--- config.mk ---
export PLATFORM = asap7
export DESIGN_NAME = cu_mc
export DESIGN_NICKNAME = d
export VERILOG_FILES = /design/src/rtl/mycpu_pkg.sv /design/src/rtl/cu_dec.sv /design/src/rtl/cu_mc.sv
export SDC_FILE = /design/constraint.sdc
export NUM_CORES = 1
export LEC_CHECK = 0
export BUFFER_PORTS_ARGS = -buffer_cell BUFx4_ASAP7_75t_R
export CORE_MARGIN = 0.5
export CORE_UTILIZATION = 50
export CORNER = WC
export CTS_CLUSTER_SIZE = 20
export DETAILED_ROUTE_END_ITERATION = 16
export PLACE_DENSITY = 0.86
export SETUP_SLACK_MARGIN = 40.0
export SLEW_MARGIN = 20
export SYNTH_ARGS = -nofsm -noshare
export SYNTH_HDL_FRONTEND = slang
export SYNTH_SLANG_ARGS = --single-unit
--- constraint.sdc ---
# times in ps, capacitances in fF
create_clock -name clk -period 420 [get_ports clk]
set_input_delay 21 -clock clk [delete_from_list [all_inputs] [get_ports clk]]
set_output_delay 21 -clock clk [all_outputs]
set_load 2 [all_outputs]
--- src/rtl/mycpu_pkg.sv ---
// Shared types and constants for the mycpu multicycle control unit.
package mycpu_pkg;

    typedef enum logic [2:0] {
        RST = 3'd0,
        INF = 3'd1,
        EX0 = 3'd2,
        EXS = 3'd3,
        HLT = 3'd4
    } cu_mc_state_t;

    // Opcodes; the low nibble doubles as the ALU/shifter function select.
    typedef enum logic [6:0] {
        OP_MOVA = 7'b0000000,
        OP_INC  = 7'b0000001,
        OP_ADD  = 7'b0000010,
        OP_SUB  = 7'b0000101,
        OP_DEC  = 7'b0000110,
        OP_AND  = 7'b0001000,
        OP_OR   = 7'b0001001,
        OP_XOR  = 7'b0001010,
        OP_NOT  = 7'b0001011,
        OP_MOVB = 7'b0001100,
        OP_SHR  = 7'b0001101,
        OP_SHL  = 7'b0001110,
        OP_SRM  = 7'b0011101,
        OP_SLM  = 7'b0011110,
        OP_LD   = 7'b0010000,
        OP_IOR  = 7'b0010001,
        OP_ST   = 7'b0100000,
        OP_IOW  = 7'b0100001,
        OP_LDI  = 7'b1001100,
        OP_ADI  = 7'b1000010,
        OP_BRZ  = 7'b1100000,
        OP_BRN  = 7'b1100001,
        OP_JMP  = 7'b1110000,
        OP_HAL  = 7'b1110111,
        OP_XXL  = 7'b1111111
    } opcode_t;

    localparam logic [1:0] PS_HOLD = 2'b00;
    localparam logic [1:0] PS_INC  = 2'b01;
    localparam logic [1:0] PS_BR   = 2'b10;
    localparam logic [1:0] PS_JMP  = 2'b11;

    localparam logic [1:0] MD_ALU = 2'b00;
    localparam logic [1:0] MD_MEM = 2'b01;
    localparam logic [1:0] MD_IO  = 2'b10;

    // Instruction class flags produced by the opcode decoder.
    typedef struct packed {
        logic alu;
        logic imm;
        logic mem;
        logic io;
        logic load;
        logic br;
        logic shiftm;
        logic halt;
        logic illegal;
    } cu_dec_t;

endpackage

--- src/rtl/cu_dec.sv ---
// Combinational opcode classifier for the multicycle control unit.
module cu_dec
    import mycpu_pkg::*;
(
    input  logic [6:0] opc,
    output cu_dec_t    dec_c
);

    // Map each opcode to its class; anything unlisted is illegal.
    always_comb begin
        dec_c = '0;
        case (opc)
            OP_MOVA, OP_INC, OP_ADD, OP_SUB, OP_DEC, OP_AND, OP_OR,
            OP_XOR, OP_NOT, OP_MOVB, OP_SHR, OP_SHL: dec_c.alu = 1'b1;
            OP_LDI, OP_ADI: begin
                dec_c.alu = 1'b1;
                dec_c.imm = 1'b1;
            end
            OP_LD: begin
                dec_c.mem  = 1'b1;
                dec_c.load = 1'b1;
            end
            OP_ST: dec_c.mem = 1'b1;
            OP_IOR: begin
                dec_c.io   = 1'b1;
                dec_c.load = 1'b1;
            end
            OP_IOW: dec_c.io = 1'b1;
            OP_BRZ, OP_BRN, OP_JMP: dec_c.br = 1'b1;
            OP_SRM, OP_SLM: dec_c.shiftm = 1'b1;
            OP_HAL: dec_c.halt = 1'b1;
            OP_XXL: ;
            default: dec_c.illegal = 1'b1;
        endcase
    end

endmodule

--- src/rtl/cu_mc.sv ---
// Multicycle control unit: fetch/execute sequencing, memory/IO wait states,
// micro-sequenced multi-bit shifts, halt/resume and illegal-opcode reporting.
module cu_mc
    import mycpu_pkg::*;
#(
    parameter int unsigned RA_W  = 3,
    parameter int unsigned OPC_W = 7,
    localparam int unsigned INS_W = OPC_W + 3 * RA_W,
    localparam int unsigned RS_W  = 3 * (RA_W + 1)
) (
    input  logic             clk,
    input  logic             rst,
    input  logic [INS_W-1:0] ins_in,
    input  logic             z_in,
    input  logic             n_in,
    input  logic             rdy_in,
    input  logic             run_in,
    output logic             il_out,
    output logic [1:0]       ps_out,
    output logic             rw_out,
    output logic [RS_W-1:0]  rs_out,
    output logic             mm_out,
    output logic [1:0]       md_out,
    output logic             mb_out,
    output logic [3:0]       fs_out,
    output logic             wen_out,
    output logic             iom_out,
    output logic             req_out,
    output logic             halted_out,
    output logic             illegal_out
);

    localparam int unsigned AW = RA_W + 1;

    cu_mc_state_t    state_r, state_nx;
    logic [RA_W-1:0] cnt_r, cnt_nx;

    logic [6:0]      opc;
    logic [RA_W-1:0] dr, sa, sb;
    logic [AW-1:0]   da_f, aa_f, ba_f, tmp_a;
    logic            cnt_more;
    cu_dec_t         dec;

    assign opc      = 7'(ins_in[INS_W-1 -: OPC_W]);
    assign dr       = ins_in[3*RA_W-1 -: RA_W];
    assign sa       = ins_in[2*RA_W-1 -: RA_W];
    assign sb       = ins_in[RA_W-1:0];
    assign da_f     = {1'b0, dr};
    assign aa_f     = {1'b0, sa};
    assign ba_f     = {1'b0, sb};
    assign tmp_a    = {1'b1, {RA_W{1'b0}}};
    assign cnt_more = (cnt_r > RA_W'(1));

    cu_dec u_dec (
        .opc   (opc),
        .dec_c (dec)
    );

    // State and shift-count registers.
    always_ff @(posedge clk or posedge rst) begin
        if (rst) begin
            state_r <= RST;
            cnt_r   <= '0;
        end else begin
            state_r <= state_nx;
            cnt_r   <= cnt_nx;
        end
    end

    // Next-state and shift-count update.
    always_comb begin
        state_nx = state_r;
        cnt_nx   = cnt_r;
        case (state_r)
            RST: state_nx = INF;
            INF: if (rdy_in) state_nx = EX0;
            EX0: begin
                if ((dec.mem || dec.io) && !rdy_in) begin
                    state_nx = EX0;
                end else if (dec.halt) begin
                    state_nx = HLT;
                end else if (dec.shiftm && (sb != '0)) begin
                    state_nx = EXS;
                    cnt_nx   = sb;
                end else begin
                    state_nx = INF;
                end
            end
            EXS: begin
                if (cnt_more) cnt_nx = cnt_r - RA_W'(1);
                else          state_nx = INF;
            end
            HLT: if (run_in) state_nx = INF;
            default: state_nx = RST;
        endcase
    end

    // Microoperation outputs for the current state.
    always_comb begin
        il_out      = 1'b0;
        ps_out      = PS_HOLD;
        rw_out      = 1'b0;
        rs_out      = '0;
        mm_out      = 1'b0;
        md_out      = MD_ALU;
        mb_out      = 1'b0;
        fs_out      = 4'b0000;
        wen_out     = 1'b1;
        iom_out     = 1'b0;
        req_out     = 1'b0;
        halted_out  = 1'b0;
        illegal_out = 1'b0;
        case (state_r)
            INF: begin
                mm_out  = 1'b1;
                req_out = 1'b1;
                il_out  = rdy_in;
            end
            EX0: begin
                if (dec.alu) begin
                    rs_out = {da_f, aa_f, ba_f};
                    fs_out = opc[3:0];
                    rw_out = 1'b1;
                    ps_out = PS_INC;
                    mb_out = dec.imm;
                end else if (dec.mem || dec.io) begin
                    rs_out  = {da_f, aa_f, ba_f};
                    req_out = 1'b1;
                    iom_out = dec.io;
                    if (rdy_in) begin
                        ps_out = PS_INC;
                        if (dec.load) begin
                            rw_out = 1'b1;
                            md_out = dec.io ? MD_IO : MD_MEM;
                        end else begin
                            wen_out = 1'b0;
                        end
                    end
                end else if (dec.br) begin
                    rs_out = {da_f, aa_f, ba_f};
                    case (opc)
                        OP_BRZ:  ps_out = z_in ? PS_BR : PS_INC;
                        OP_BRN:  ps_out = n_in ? PS_BR : PS_INC;
                        default: ps_out = PS_JMP;
                    endcase
                end else if (dec.shiftm) begin
                    // Zero count is a plain move; otherwise stage SA into the temp.
                    rw_out = 1'b1;
                    if (sb == '0) begin
                        rs_out = {da_f, aa_f, ba_f};
                        ps_out = PS_INC;
                    end else begin
                        rs_out = {tmp_a, aa_f, ba_f};
                    end
                end else if (dec.halt) begin
                    ps_out = PS_HOLD;
                end else begin
                    ps_out      = PS_INC;
                    illegal_out = dec.illegal;
                end
            end
            EXS: begin
                rs_out = {cnt_more ? tmp_a : da_f, {AW{1'b0}}, tmp_a};
                fs_out = opc[3:0];
                rw_out = 1'b1;
                ps_out = cnt_more ? PS_HOLD : PS_INC;
            end
            HLT: begin
                halted_out = 1'b1;
                ps_out     = run_in ? PS_INC : PS_HOLD;
            end
            default: ;
        endcase
    end

endmodule

--- asap7_excerpts/config.mk ---
# Some lines of asap7/config.mk
# The design's config.mk overrides what is set with ?=.
export DONT_USE_CELLS          = *x1p*_ASAP7* *xp*_ASAP7*
export DONT_USE_CELLS          += SDF* ICG*
export IO_PLACER_H             ?= M4
export IO_PLACER_V             ?= M5
export PLACE_DENSITY ?= 0.60
export MIN_ROUTING_LAYER       ?= M2
export MIN_CLK_ROUTING_LAYER   ?= M4
export MAX_ROUTING_LAYER       ?= M7
--- asap7_excerpts/tech.lef ---
# Some lines of asap7/lef/asap7_tech_1x_201209.lef
LAYER M1
  TYPE ROUTING ;
  DIRECTION VERTICAL ;
  PITCH 0.036 ;
  WIDTH 0.018 ;
END M1
LAYER M2
  TYPE ROUTING ;
  DIRECTION HORIZONTAL ;
  WIDTH 0.018 ;
  PITCH 0.045 0.036 ;
END M2
LAYER M3
  TYPE ROUTING ;
  DIRECTION VERTICAL ;
  PITCH 0.036 ;
  WIDTH 0.018 ;
END M3
LAYER M4
  TYPE ROUTING ;
  DIRECTION HORIZONTAL ;
  PITCH 0.048 ;
  WIDTH 0.024 ;
END M4
LAYER M5
  TYPE ROUTING ;
  DIRECTION VERTICAL ;
  PITCH 0.048 ;
  WIDTH 0.024 ;
END M5
LAYER M6
  TYPE ROUTING ;
  DIRECTION HORIZONTAL ;
  PITCH 0.064 ;
  WIDTH 0.032 ;
END M6
LAYER M7
  TYPE ROUTING ;
  DIRECTION VERTICAL ;
  PITCH 0.064 ;
  WIDTH 0.032 ;
  TYPE ROUTING ;
  DIRECTION VERTICAL ;
END M7
# Some lines of asap7/lef/asap7sc7p5t_28_R_1x_220121a.lef
SITE asap7sc7p5t
  CLASS CORE ;
  SIZE 0.054 BY 0.270 ;
END asap7sc7p5t
--- asap7_excerpts/setRC.tcl ---
# Some lines of asap7/setRC.tcl
# Resistance in kohm and capacitance in fF, per um of wire. Final timing uses extracted values instead.
set_layer_rc -layer M2 -resistance 4.62311E-02 -capacitance 1.84542E-01
set_layer_rc -layer M3 -resistance 3.63251E-02 -capacitance 1.53955E-01
set_layer_rc -layer M4 -resistance 2.03083E-02 -capacitance 1.89434E-01
set_layer_rc -layer M5 -resistance 1.93005E-02 -capacitance 1.71593E-01
set_layer_rc -layer M6 -resistance 1.18619E-02 -capacitance 1.76146E-01
set_layer_rc -layer M7 -resistance 1.25311E-02 -capacitance 1.47030E-01
set_wire_rc -signal -resistance 3.23151E-02 -capacitance 1.73323E-01
set_wire_rc -clock -resistance 5.13971E-02 -capacitance 1.44549E-01
--- asap7_excerpts/cells.lib ---
/* Excerpt of the cell library that the flow read, with its values unchanged. It holds, for a
   selection of cell families, the type with the most instances after synthesis (run 1). It also
   covers part of the worst setup path after layout (run 1). Some of that path's arcs have their
   delay table, with only the index points near the path's slews and loads. Where several tables fit
   an arc's edges, the slowest sets its delay; tables that set no delay on this path are left out.
   Units and nominal conditions, the same in each file, are given once. Other cells, attributes and
   tables are omitted. */
/* asap7/lib/NLDM/asap7sc7p5t_AO_RVT_SS_nldm_211120.lib.gz */
library (asap7sc7p5t_AO_RVT_SS_nldm_211120) {
  delay_model : table_lookup;
  capacitive_load_unit (1,ff);
  leakage_power_unit : "1pW";
  time_unit : "1ps";
  voltage_unit : "1V";
  nom_temperature : 100;
  nom_voltage : 0.63;
  operating_conditions (PVT_0P63V_100C) {
    process : 1;
    temperature : 100;
    voltage : 0.63;
  }
  lu_table_template (delay_template_7x7_x1) {
    variable_1 : input_net_transition;
    variable_2 : total_output_net_capacitance;
  }
  cell (AOI21x1_ASAP7_75t_R) {
    area : 0.11664;
    pin (Y) {
      direction : output;
      function : "(!A1 * !B) + (!A2 * !B)";
      timing () {
        related_pin : "B";
        timing_sense : negative_unate;
        timing_type : combinational;
        when : "(A1 * !A2)";
        cell_rise (delay_template_7x7_x1) {
          index_1 ("10, 20, 40, 80");
          index_2 ("0.72, 1.44");
          values ( \
            "16.4854, 21.2389", \
            "19.4792, 24.1901", \
            "24.5949, 30.3571", \
            "31.1011, 38.696" \
          );
        }
      }
    }
    pin (A1) {
      direction : input;
      capacitance : 1.02945;
    }
    pin (A2) {
      direction : input;
      capacitance : 0.885352;
    }
    pin (B) {
      direction : input;
      capacitance : 1.06635;
    }
  }
}
/* asap7/lib/NLDM/asap7sc7p5t_INVBUF_RVT_SS_nldm_220122.lib.gz */
library (asap7sc7p5t_INVBUF_RVT_SS_nldm_211120) {
  lu_table_template (delay_template_7x7_x1) {
    variable_1 : input_net_transition;
    variable_2 : total_output_net_capacitance;
  }
  cell (BUFx2_ASAP7_75t_R) {
    area : 0.0729;
    leakage_power () {
      value : 1885.9;
    }
    pin (Y) {
      direction : output;
      function : "A";
    }
    pin (A) {
      direction : input;
      capacitance : 0.5065;
    }
  }
  cell (BUFx3_ASAP7_75t_R) {
    area : 0.08748;
    pin (Y) {
      direction : output;
      function : "A";
      timing () {
        related_pin : "A";
        timing_sense : positive_unate;
        timing_type : combinational;
        cell_rise (delay_template_7x7_x1) {
          index_1 ("20, 40");
          index_2 ("1.44, 2.88");
          values ( \
            "27.1431, 30.8771", \
            "33.8486, 37.6256" \
          );
        }
        cell_fall (delay_template_7x7_x1) {
          index_1 ("10, 20, 40, 80");
          index_2 ("1.44, 2.88");
          values ( \
            "26.432, 29.8185", \
            "30.0864, 33.4763", \
            "37.0392, 40.4033", \
            "47.6339, 51.3206" \
          );
        }
      }
    }
    pin (A) {
      direction : input;
      capacitance : 0.587707;
    }
  }
  cell (INVx1_ASAP7_75t_R) {
    area : 0.04374;
    leakage_power () {
      value : 707.158;
    }
    pin (Y) {
      direction : output;
      function : "!A";
    }
    pin (A) {
      direction : input;
      capacitance : 0.578766;
    }
  }
  cell (INVx2_ASAP7_75t_R) {
    area : 0.05832;
    pin (Y) {
      direction : output;
      function : "!A";
      timing () {
        related_pin : "A";
        timing_sense : negative_unate;
        timing_type : combinational;
        cell_rise (delay_template_7x7_x1) {
          index_1 ("40, 80, 160");
          index_2 ("1.44, 2.88, 5.76");
          values ( \
            "19.1038, 26.0429, 36.1645", \
            "25.2373, 34.8508, 49.1032", \
            "33.0349, 46.119, 65.9546" \
          );
        }
      }
    }
    pin (A) {
      direction : input;
      capacitance : 1.10936;
    }
  }
}
/* asap7/lib/NLDM/asap7sc7p5t_OA_RVT_SS_nldm_211120.lib.gz */
library (asap7sc7p5t_OA_RVT_SS_nldm_211120) {
  lu_table_template (delay_template_7x7_x1) {
    variable_1 : input_net_transition;
    variable_2 : total_output_net_capacitance;
  }
  cell (OA211x2_ASAP7_75t_R) {
    area : 0.11664;
    leakage_power () {
      value : 2244.72;
    }
    pin (Y) {
      direction : output;
      function : "(A1 * B * C) + (A2 * B * C)";
      timing () {
        related_pin : "B";
        timing_sense : positive_unate;
        timing_type : combinational;
        when : "(A1 * A2 * C)";
        cell_fall (delay_template_7x7_x1) {
          index_1 ("5, 10, 20, 40");
          index_2 ("1.44, 2.88");
          values ( \
            "52.6754, 58.8834", \
            "54.3689, 60.5942", \
            "57.5715, 63.7942", \
            "64.5959, 70.8144" \
          );
        }
      }
    }
    pin (A1) {
      direction : input;
      capacitance : 0.452518;
    }
    pin (A2) {
      direction : input;
      capacitance : 0.481403;
    }
    pin (B) {
      direction : input;
      capacitance : 0.364942;
    }
    pin (C) {
      direction : input;
      capacitance : 0.375156;
    }
  }
}
/* asap7/lib/NLDM/asap7sc7p5t_SEQ_RVT_SS_nldm_220123.lib */
library (asap7sc7p5t_SEQ_RVT_SS_nldm_220123) {
  lu_table_template (delay_template_7x7) {
    variable_1 : input_net_transition;
    variable_2 : total_output_net_capacitance;
  }
  cell (DFFASRHQNx1_ASAP7_75t_R) {
    area : 0.37908;
    pin (QN) {
      direction : output;
      function : "IQN";
      timing () {
        related_pin : "CLK";
        timing_sense : non_unate;
        timing_type : rising_edge;
        cell_fall (delay_template_7x7) {
          index_1 ("10, 20");
          index_2 ("2.88, 5.76");
          values ( \
            "105.75, 126.286", \
            "109.433, 129.978" \
          );
        }
      }
    }
    pin (CLK) {
      direction : input;
      capacitance : 0.433982;
    }
    pin (D) {
      direction : input;
      capacitance : 0.527811;
    }
    pin (RESETN) {
      direction : input;
      capacitance : 0.704025;
    }
    pin (SETN) {
      direction : input;
      capacitance : 1.02641;
    }
    ff (IQN,IQNN) {
      clear : "!SETN";
      clocked_on : "CLK";
      next_state : "!D";
      preset : "!RESETN";
    }
  }
}
/* asap7/lib/NLDM/asap7sc7p5t_SIMPLE_RVT_SS_nldm_211120.lib.gz */
library (asap7sc7p5t_SIMPLE_RVT_SS_nldm_211120) {
  lu_table_template (delay_template_7x7_x1) {
    variable_1 : input_net_transition;
    variable_2 : total_output_net_capacitance;
  }
  cell (OR3x1_ASAP7_75t_R) {
    area : 0.08748;
    pin (Y) {
      direction : output;
      function : "(A) + (B) + (C)";
      timing () {
        related_pin : "B";
        timing_sense : positive_unate;
        timing_type : combinational;
        cell_rise (delay_template_7x7_x1) {
          index_1 ("20, 40");
          index_2 ("0.72, 1.44, 2.88");
          values ( \
            "25.2078, 30.1148, 39.5454", \
            "31.0905, 36.0823, 45.5107" \
          );
        }
      }
    }
    pin (A) {
      direction : input;
      capacitance : 0.549179;
    }
    pin (B) {
      direction : input;
      capacitance : 0.510903;
    }
    pin (C) {
      direction : input;
      capacitance : 0.511424;
    }
  }
}
Cells and area after synthesis (run 1), for the excerpt's cell types
- cells by type (cell ; number ; area of all instances (um^2)):
    INVx1 ; 20 ; 0.875
    BUFx2 ; 15 ; 1.094
    OA211x2 ; 13 ; 1.516
    OR3x1 ; 8 ; 0.700
    DFFASRHQNx1 ; 6 ; 2.274
    AOI21x1 ; 6 ; 0.700
    BUFx3 ; 5 ; 0.437
    INVx2 ; 2 ; 0.117
    other types (26) ; 81 ; 8.500
    all cells ; 156 ; 16.213

Cell delays on the worst setup path of the routed design (run 1)
Extracted parasitics: loads include the wires, and delays are computed at the effective capacitance, not at the whole load.
- path type: register to register
- launch clock arrival: 53.2 ps
- arc by arc (cell ; arc ; edges ; wire delay to the input (ps) ; slew at the input (ps) ; load (fF) ; cell delay (ps) ; arrival at the output (ps)):
    DFFASRHQNx1 ; CLK->QN ; rise->fall ; 0.0 ; 17.2 ; 3.11 ; 110.0 ; 163.2
    INVx2 ; A->Y ; fall->rise ; 0.2 ; 62.7 ; 1.82 ; 24.7 ; 188.1
    OR3x1 ; B->Y ; rise->rise ; 0.3 ; 30.1 ; 1.96 ; 36.5 ; 224.8
    BUFx3 ; A->Y ; rise->rise ; 0.2 ; 34.4 ; 2.50 ; 34.6 ; 259.7
    INVx3 ; A->Y ; rise->fall ; 0.4 ; 19.1 ; 2.06 ; 12.2 ; 272.3
    AO32x1 ; B2->Y ; fall->fall ; 0.1 ; 12.1 ; 2.79 ; 58.4 ; 330.8
    BUFx3 ; A->Y ; fall->fall ; 0.3 ; 39.3 ; 0.90 ; 35.5 ; 366.6
    OA211x2 ; B->Y ; fall->fall ; 0.0 ; 11.4 ; 1.17 ; 53.6 ; 420.2
    AOI21x1 ; B->Y ; fall->rise ; 0.1 ; 22.6 ; 0.82 ; 20.8 ; 441.1
- arrival: 441.2 ps
- data required time: 446.1 ps
- setup slack: 4.9 ps

==> impl_results.md, run 1 <==
- GR Util All Layers: between 10% and 20%
- Vias in the first global route: 1501
- Run status: finished, final reports clean
- Die span in x: 6.69 um
- CP max FO: 4
- Final Cycle Share: 98.8%
- Synth Flop Type: DFFASRHQNx1
- Inserted Diodes: 0
- Drc violations: 0
- GR Overflow Total: 0
- Cells along the critical path: INVx2 > OR3x1 > BUFx3 > INVx3 > AO32x1 > BUFx3 > OA211x2 > AOI21x1
- Slew headroom: between 70% and 80%
- Min Tclk post-route: 415 ps
- Int Pwr: 111 uW
- Tot Pwr: 184 uW
- Sequential share of the synthesized area: about 14%
- Port Buffers: 49
- Drt initial violations: 37
- Final Wtd Congestion: ~0.49
- Worst skew pair latency: approximately 56 ps
- Most frequent cells in the layout: 27 x BUFx4, 22 x BUFx2, 18 x INVx1, 18 x BUFx6f
- Initial Util: a little over half
- Clock skew: 4.68 ps
- Post-route ant nets: 0
- Largest cells by area after synthesis: DFFASRHQNx1 14%, OA211x2 9.4%, NOR2x1 7.0%, BUFx2 6.7%, AND3x1 5.4%
- Share of layout cells above drive strength 1: 56.8%
- Vias per cell: 6.46
- RSZ-0062 raised after global routing: yes
- CTS Sinks: 6
- Sw frac: 39.5%
- First-pass GRT wire length: 634 um
- CTS root buf: BUFx2
- FMAX: 2410 MHz
- CTS tree: built
- Max-Cap Viols: 0
- Net Switching: 72.5 uW
- Worst Path Buf+Inv: 4
- Area leader, netlist: DFFASRHQNx1
- Core area: between 30 and 40 um^2
- Most used cell, CP: BUFx3
- Top Family by Delay on Critical Path: compound AO/OA/AOI/OAI gates
- Std-Cell Rows: 20
- Vias post-DR: 1680
- Critical path's slowest cell: DFFASRHQNx1
- CP Data Arrival Time: around 440 ps
- Yosys top cell area share: around 14%
- Worst-Margin Slew: 82.4 ps
- Cts bufs inserted: 3
- Worst setup EP type: flip-flop
- Asr flop ratio synth: 100%
- Clock Pin Slew Worst Setup and Hold Paths: about 19 ps
- Slowest Stage Delay on Critical Path: 110 ps
- Sequential fraction of design power: 14.7%
- I/O Pins: just over 50
- Leak: 0.398 uW
- Commonest non-fill, non-tap cell in the layout: BUFx4
- Synth Cell Area: 16.2 um^2
- Largest net degree at the start of global routing: 13
- Die ar.: 44.8 um^2
- Max clock buf depth: 2
- Layout area overhead: 55.0%
- Post-Synthesis Cells: ~160
- Hold Violations, Final: 0
- Htree depth: 1
- Slew Limit Fails: 0
- YS warnings: 1
- Nets: approximately 240
- Comb pwr share: between 70% and 80%
- Drt first pass iters: 4
- CP startpoint kind: flip-flop
- Unique masters post-synth: 34
- WS Path Type: reg -> reg
- Avg Cell Area, Syn: 0.104 um^2
- Setup tns final: 0 ps
- DPL Wire Length: 300 um
- Clk pwr share: between 5 and 6%
- Drt wl/cell: 1.78 um
- Fill count: 142
- Hold crit path type: in -> reg
- Pwr/cell area: 7310 nW/um^2
- CP Data Required Time: 446 ps
- Post-Route WL: around 460 um
- # setup viols final: 0
- Die Y: between 6 and 7 um
- Synthesized flop and latch total: 6
- Maximum VDD drop: 7370 uV
[sequential cells by signal (all words and copies together) (netlist names)]
| signal | cells |
|---|---|
| cnt_r | 3 |
| state_r | 3 |
[final cells by class]
cell class / count / area [um^2] / share of cell area (%)
tap: 40 / 1.17 / 4.64
clock buffer: 3 / 0.219 / 0.870
tie: 7 / 0.306 / 1.22
multi-input combinational: 104 / 11.9 / 47.2
inverter: 22 / 1.04 / 4.12
timing repair buffer: 78 / 8.28 / 32.9
sequential: 6 / 2.27 / 9.05
[power groups by stage]
stage                     logic, uW  clock network, uW  registers, uW
after global placement          106                  0           27.5
after detailed placement        108                  0           27.8
final                           146               10.7           27.1
after CTS                       117               10.6           26.9
after floorplan                78.8                  0           27.9
after global routing            151               11.7           27.4
[cells in the mapped netlist, drive strengths merged (2+ instances only)]
master     instances
AND4               2
BUF               22
AO21               9
NOR2              13
OR2                4
OR4                2
AO221              3
NAND2              7
OA21               3
OA211             13
DFFASRHQN          6
INV               22
OR3                8
AOI21              6
XNOR2              3
AND2               7
XOR2               2
AND3              10
AND5               3
[cell families (layout without fill, tap and decap cells)]
family,Yosys count,in the layout,share of synthesized area [%]
simple gates,59,59,33.8
buf+inv,44,103,17.4
other cells,2,7,0.540
compound gates,40,40,29.2
xor+xnor,5,5,5.04
flops,6,6,14.0
[timing repair]
| action | 4_1_cts | 5_1_grt |
|---|---|---|
| gates resized for setup | 11 | 51 |
| setup buffers | 10 | 13 |
| endpoints found under the hold margin | 6 | 0 |
| pin swaps | 4 | 8 |
| setup endpoints to repair | 20 | 25 |
| hold buffers | 1 | 0 |
[worst register-to-register path, stage by stage (launching register included)]
cell	delay, ps
DFFASRHQNx1	110
INVx2	25
OR3x1	37
BUFx3	35
INVx3	13
AO32x1	59
BUFx3	36
OA211x2	54
AOI21x1	21
[metal layers]
layer	routed length [um]	GRT usage [%]	vias up
M1	-	-	646
M2	152	22.8	873
M3	243	24.4	131
M4	49	3.60	30
M5	17	3.20	0
M6	0	0	0
M7	0	0	-
[through the flow]
step / setup slack, ps / hold WS, ps / area [um^2] / cells / util, %
final: 4.94 / 12.9 / 25.1 / 260 / 82.9
after global routing: -1.78 / 9.30 / 25.1 / 260 / 82.9
after CTS: 9.28 / 10.1 / 22.5 / 247 / 74.0
after detailed placement: 30.2 / 57.6 / 21.2 / 233 / 69.8
after global placement: 35.2 / 55.1 / 21.2 / 233 / 69.8
after floorplan: 19.4 / 12.0 / 16.4 / 161 / -
[final timing paths]
check                            from  cells past startpoint    endpoint  slack, ps
max reg2reg                state_r[2]                      8    cnt_r[1]          5
min                            run_in                      3  state_r[2]         13
max in group asynchronous         rst                      3  state_r[2]        372
min in group asynchronous         rst                      3    cnt_r[1]         21
max                        state_r[2]                      8    cnt_r[1]          5
min reg2reg                  cnt_r[0]                      1    cnt_r[0]         98
No activity file was read; power rests on OpenSTA's default activity.
==> run 2: changes to the inputs <==
--- a/config.mk
+++ b/config.mk
@@ -7,11 +7,11 @@
 export LEC_CHECK = 0
 export BUFFER_PORTS_ARGS = -buffer_cell BUFx4_ASAP7_75t_R
 export CORE_MARGIN = 0.5
-export CORE_UTILIZATION = 50
+export CORE_UTILIZATION = 54
 export CORNER = WC
 export CTS_CLUSTER_SIZE = 20
 export DETAILED_ROUTE_END_ITERATION = 16
-export PLACE_DENSITY = 0.86
+export PLACE_DENSITY = 0.91
 export SETUP_SLACK_MARGIN = 40.0
 export SLEW_MARGIN = 20
 export SYNTH_ARGS = -nofsm -noshare
==> constraint.sdc (replaced) <==
# times in ps, capacitances in fF
create_clock -name clk -period 490 [get_ports clk]
set_input_delay 24.5 -clock clk [delete_from_list [all_inputs] [get_ports clk]]
set_output_delay 24.5 -clock clk [all_outputs]
set_load 2 [all_outputs]
==> impl_results.md, run 2 (same netlist as run 1, synthesis figures left out) <==
- Largest net degree at the start of global routing: 13 (unchanged)
- Drt first pass iters: 2 (was 4)
- Drt wl/cell: 1.50 um (was 1.78 um)
- Std-Cell Rows: 20 (unchanged)
- Inserted Diodes: 0 (unchanged)
- Die ar.: 42.0 um^2 (was 44.8 um^2)
- Initial Util: 55.6% (was 53.5%)
- Post-route ant nets: 0 (unchanged)
- Leak: 0.308 uW (was 0.398 uW)
- Final Cycle Share: 89.1%
- CTS Sinks: 6 (unchanged)
- WL M3: 182 um (was 243 um)
- Maximum VDD drop: 5790 uV (was 7370 uV)
- Pwr/cell area: 5930 nW/um^2 (was 7310 nW/um^2)
- CP startpoint kind: flip-flop (unchanged)
- Cell count after placement: 231 (was 233)
- Layout area overhead: 33.9% (was 55.0%)
- First-pass GRT wire length: 592 um (was 634 um)
- RSZ-0062 raised after global routing: no (was yes)
- Largest registers: cnt_r (3), state_r (3) (unchanged)
- Clock skew: 2.64 ps (was 4.68 ps)
- Max clock buf depth: 2 (unchanged)
- CTS tree: built (unchanged)
- Vias in the first global route: 1436 (was 1501)
- Worst R2R Path Depth: 6 (was 8)
- M2 wire length: 122 um (was 152 um)
- Worst-Margin Slew: 80.1 ps (was 82.4 ps)
- Port Buffers: 49 (unchanged)
- Final Wtd Congestion: 0.501 (was 0.486)
- Cells along the critical path: INVx2 > OR3x2 > NOR2x1 > OR2x2 > OA211x2 > BUFx4 (was INVx2 > OR3x1 > BUFx3 > INVx3 > AO32x1 > BUFx3 > OA211x2 > AOI21x1)
- Worst setup EP type: output port (was flip-flop)
- Cts bufs inserted: 3 (unchanged)
- CP Data Arrival Time: 412 ps (was 441 ps)
- Hold crit path type: in -> reg (unchanged)
- Clock Pin Slew Worst Setup and Hold Paths: 18 ps (was 19 ps)
- I/O Pins: 51 (unchanged)
- Hold depth: 3 (unchanged)
- Slew Limit Fails: 0 (unchanged)
- Top Family by Delay on Critical Path: simple AND/OR/NAND/NOR gates (was compound AO/OA/AOI/OAI gates)
- Nets: 224 (was 244)
- Share of layout cells above drive strength 1: 49.5% (was 56.8%)
- Critical path's slowest cell: DFFASRHQNx1 (unchanged)
- Max-Cap Viols: 0 (unchanged)
- Die span in x: 6.48 um (was 6.69 um)
- Run status: finished, final reports clean (unchanged)
- Htree depth: 1 (unchanged)
- Most frequent cells in the layout: 49 x BUFx4, 20 x INVx1, 13 x OA211x2, 13 x NOR2x1, 10 x BUFx2 (was 27 x BUFx4, 22 x BUFx2, 18 x INVx1, 18 x BUFx6f)
- Commonest non-fill, non-tap cell in the layout: BUFx4 (unchanged)
- Final std cells w/o fill: 240 (was 260)
- Drt initial violations: 9 (was 37)
- Setup tns final: 0 ps (unchanged)
- Worst skew pair latency: 52 ps (was 56 ps)
- Drc violations: 0 (unchanged)
- Vias post-DR: 1536 (was 1680)
- FMAX: between 2000 and 2500 MHz
- Slew headroom: 75.0% (was 74.3%)
- DPL Wire Length: 302 um (was 300 um)
- Slowest Stage Delay on Critical Path: 115 ps (was 110 ps)
- Min Tclk post-route: 437 ps
- Stages on the worst setup path: 6 (was 8)
- Vias per cell: 6.40 (was 6.46)
- CP max FO: 7 (was 4)
- M4 wire length: 41 um (was 49 um)
- CTS root buf: BUFx2 (unchanged)
- Hold Violations, Final: 0 (unchanged)
- CP Data Required Time: 466 ps (was 446 ps)
- GR Util All Layers: 10.6% (was 11.1%)
- Post-Route WL: 360 um (was 463 um)
- Die Y: 6.48 um (was 6.69 um)
- WS Path Type: reg -> out (was reg -> reg)
- Core area: 29.2 um^2 (was 30.3 um^2)
- GR Overflow Total: 0 (unchanged)
- # setup viols final: 0 (unchanged)
- Worst Path Buf+Inv: 2 (was 4)
run 2: power by group:
group	leakage [uW]	switching (uW)	internal, uW
clock	0.00283	3.72	4.81
sequential	0.0144	5.24	17.9
combinational	0.291	43.7	53.0
total	0.308	52.6	75.7
run 2: final timing paths:
kind                             from          to  slack [ps]
min                            run_in  state_r[2]          15
max reg2reg                state_r[2]    cnt_r[1]          67
max                        state_r[2]   rs_out[8]          53
min in group asynchronous         rst  state_r[0]          26
max in group asynchronous         rst    cnt_r[1]         441
min reg2reg                  cnt_r[0]    cnt_r[0]         101
run 2: worst reg2reg max path, stage by stage (launching register included):
cell and delay [ps]:
DFFASRHQNx1 115, AND3x2 52, BUFx2 46, AO32x1 64, BUFx3 36, OA211x2 57, AOI21x1 20
run 2: layout make-up:
cell class	count	area, um^2
fill	158	7.45
inverter	22	0.991
multi-input combinational	104	11.1
timing repair buffer	58	5.69
tap	40	1.17
tie	7	0.306
sequential	6	2.27
clock buffer	3	0.219
run 2: per-stage QoR:
step | utilization [%] | hold WS [ps] | worst slack [ps] | cell area [um^2] | total power (uW)
after floorplan | - | 15.5 | 85.5 | 16.4 | 91.3
final | 74.5 | 15.0 | 53.5 | 21.7 | 129
after CTS | 73.6 | 14.6 | 56.4 | 21.5 | 125
after global routing | 74.5 | 13.7 | 39.4 | 21.7 | 134
after detailed placement | 72.0 | 59.8 | 66.9 | 21.0 | 114
after global placement | 72.0 | 58.2 | 75.7 | 21.0 | 112
run 2: repair_timing:
action                                  4_1_cts  5_1_grt
setup buffers                                 2        3
pin swaps                                     0        1
endpoints found under the setup margin        5        1
gates cloned                                  0        0
gates resized for setup                       2        0
hold endpoints to repair                      3        0
hold buffers                                  1        0
run 2: per-layer routing:
layer | global-route usage [%] | part of all wire, %
M7 | 0 | 0
M5 | 1.96 | 3.6
M2 | 22.9 | 34
M6 | 0 | 0
M4 | 2.91 | 11
M3 | 23.4 | 51
==> run 3: changes to the inputs <==
--- a/config.mk
+++ b/config.mk
@@ -6,6 +6,7 @@
 export NUM_CORES = 1
 export LEC_CHECK = 0
 export BUFFER_PORTS_ARGS = -buffer_cell BUFx4_ASAP7_75t_R
+export CAP_MARGIN = 40
 export CORE_MARGIN = 0.5
 export CORE_UTILIZATION = 54
 export CORNER = WC
==> constraint.sdc (replaced) <==
# times in ps, capacitances in fF
create_clock -name clk -period 550 [get_ports clk]
set_input_delay 27.5 -clock clk [delete_from_list [all_inputs] [get_ports clk]]
set_output_delay 27.5 -clock clk [all_outputs]
set_load 2 [all_outputs]
==> impl_results.md, run 3 (same netlist as run 1, synthesis figures left out) <==
- Port Buffers: 49 (unchanged)
- Fin worst setup slack: 77.1 ps (was 53.5 ps)
- Critical path's slowest cell: DFFASRHQNx1 (unchanged)
- Share of layout cells above drive strength 1: 46.6% (was 49.5%)
- CP startpoint kind: flip-flop (unchanged)
- Vias per cell: 6.32 (was 6.40)
- Cells along the critical path: INVx1 > AND3x2 > AND3x1 > INVx1 > OR3x1 > BUFx4 (was INVx2 > OR3x2 > NOR2x1 > OR2x2 > OA211x2 > BUFx4)
- Die span in x: 6.48 um (unchanged)
- Hold-fix buffers at CTS: 0 (was 1)
- Drt first pass iters: 4 (was 2)
- Vias post-DR: 1460 (was 1536)
- Pwr/cell area: 5070 nW/um^2 (was 5930 nW/um^2)
- RSZ-0062 raised after global routing: no (unchanged)
- Setup WS pre-CTS: 110 ps (was 66.9 ps)
- Inserted Diodes: 0 (unchanged)
- First-pass GRT wire length: 554 um (was 592 um)
- Run status: finished, final reports clean (unchanged)
- WS Path Type: reg -> out (unchanged)
- Largest net degree at the start of global routing: 16 (was 13)
- Post-Route WL: 325 um (was 360 um)
- Worst skew pair latency: 51 ps (was 52 ps)
- R2R setup slack: 128 ps (was 67 ps)
- Final Cycle Share: between 80% and 90%
- FMAX: ~2100 MHz
- GR Overflow Total: 0 (unchanged)
- Commonest non-fill, non-tap cell in the layout: BUFx4 (unchanged)
- Worst setup EP type: output port (unchanged)
- Clock skew: 3.23 ps (was 2.64 ps)
- Cts bufs inserted: 3 (unchanged)
- Fin util: 72.1% (was 74.5%)
- M4 wire length: 37 um (was 41 um)
- RR Startpoint: state_r[2] (unchanged)
- Drt wl/cell: 1.41 um (was 1.50 um)
- CP Data Required Time: 523 ps (was 466 ps)
- Hold Violations, Final: 0 (unchanged)
- Worst R2R Path Depth: 6 (unchanged)
- Most used cell, CP: INVx1
- CP Data Arrival Time: 445 ps (was 412 ps)
- Worst-Margin Slew: 134 ps (was 80.1 ps)
- Post-route ant nets: 0 (unchanged)
- Die ar.: 42.0 um^2 (unchanged)
- CP max FO: 15 (was 7)
- Most frequent cells in the layout: 49 x BUFx4, 20 x INVx1, 13 x OA211x2, 13 x NOR2x1 (was 49 x BUFx4, 20 x INVx1, 13 x OA211x2, 13 x NOR2x1, 10 x BUFx2)
- Hold crit path type: in -> async (was in -> reg)
- Min Tclk post-route: around 470 ps
- Layout area overhead: 29.6% (was 33.9%)
- # setup viols final: 0 (unchanged)
- CTS root buf: BUFx2 (unchanged)
- WL M3: 162 um (was 182 um)
- FF-to-FF End: cnt_r[1] (unchanged)
- WHS: 3.06 ps (was 15.0 ps)
- Die Y: 6.48 um (unchanged)
- DPL Wire Length: 284 um (was 302 um)
- Slew Limit Fails: 0 (unchanged)
- M2 wire length: 113 um (was 122 um)
- Initial Util: 55.6% (unchanged)
- Max-Cap Viols: 0 (unchanged)
- Setup tns final: 0 ps (unchanged)
- Final Wtd Congestion: 0.505 (was 0.501)
- CTS tree: built (unchanged)
- Leak: 0.294 uW (was 0.308 uW)
- CTS Sinks: 6 (unchanged)
- Htree depth: 1 (unchanged)
- Std-Cell Rows: 20 (unchanged)
- Fill count: 168 (was 158)
- Slew headroom: 58.0% (was 75.0%)
- I/O Pins: 51 (unchanged)
- Drt initial violations: 17 (was 9)
- Drc violations: 0 (unchanged)
- Clock Pin Slew Worst Setup and Hold Paths: 18 ps (about the same)
- GR Util All Layers: 9.64% (was 10.6%)
- Slowest Stage Delay on Critical Path: 109 ps (was 115 ps)
- Core area: 29.2 um^2 (unchanged)
- Vias in the first global route: 1386 (was 1436)
- Largest registers: cnt_r (3), state_r (3) (unchanged)
- Nets: 215 (was 224)
- Max clock buf depth: 2 (unchanged)
- Maximum VDD drop: 5630 uV (was 5790 uV)
## run 3: worst max-delay path, delay by kind of cell (launching register included)
kind	cells	cell delay, ps
flip-flops	1	109
AND/OR/NAND/NOR	3	185
buffers and inverters	3	97
## run 3: report_power, final
part	internal [uW]	switching, uW	leakage [uW]	total [uW]
registers	16.0	5.98	0.0144	22.0
clock network	4.29	3.13	0.00283	7.42
logic	42.0	34.8	0.277	77.1
total	62.2	44.0	0.294	106
## run 3: area by class of cell
| type | instances | area [um^2] | share of cell area [%] |
|---|---|---|---|
| clock buffers | 3 | 0.219 | 1.04 |
| inverters | 22 | 0.991 | 4.72 |
| multi-input cells | 104 | 11.1 | 52.6 |
| flip-flops and latches | 6 | 2.27 | 10.8 |
| well taps | 40 | 1.17 | 5.55 |
| tie cells | 7 | 0.306 | 1.46 |
| repair buffers | 49 | 5.00 | 23.8 |
## run 3: what timing repair did
action	CTS	global route
endpoints found under the hold margin	0	0
endpoints found under the setup margin	0	1
setup buffers	0	0
resized for setup	0	1
## run 3: metal layers
| metal | vias up | share of wire (%) | global-route usage, % |
|---|---|---|---|
| M1 | 588 | - | - |
| M3 | 116 | 50 | 20.9 |
| M5 | 0 | 3.7 | 1.96 |
| M6 | 0 | 0 | 0 |
| M4 | 19 | 11 | 2.41 |
| M2 | 737 | 35 | 21.5 |
| M7 | - | 0 | 0 |
## run 3: worst max path at each step
| stage | startpoint | end |
|---|---|---|
| 2_1_floorplan | state_r[2] | cnt_r[1] |
| 3_3_place_gp | state_r[1] | wen_out |
| 3_5_place_dp | state_r[1] | wen_out |
| 4_1_cts | state_r[1] | wen_out |
| 5_1_grt | state_r[1] | wen_out |
| 6_report | state_r[1] | wen_out |
## run 3: through the flow
stage,instance area [um^2],total power [uW],instances
after floorplan,16.4,81.3,161
after global placement,20.8,98.2,228
after detailed placement,20.8,99.1,228
after CTS,21.0,107,231
after global routing,21.0,110,231
final,21.0,106,231
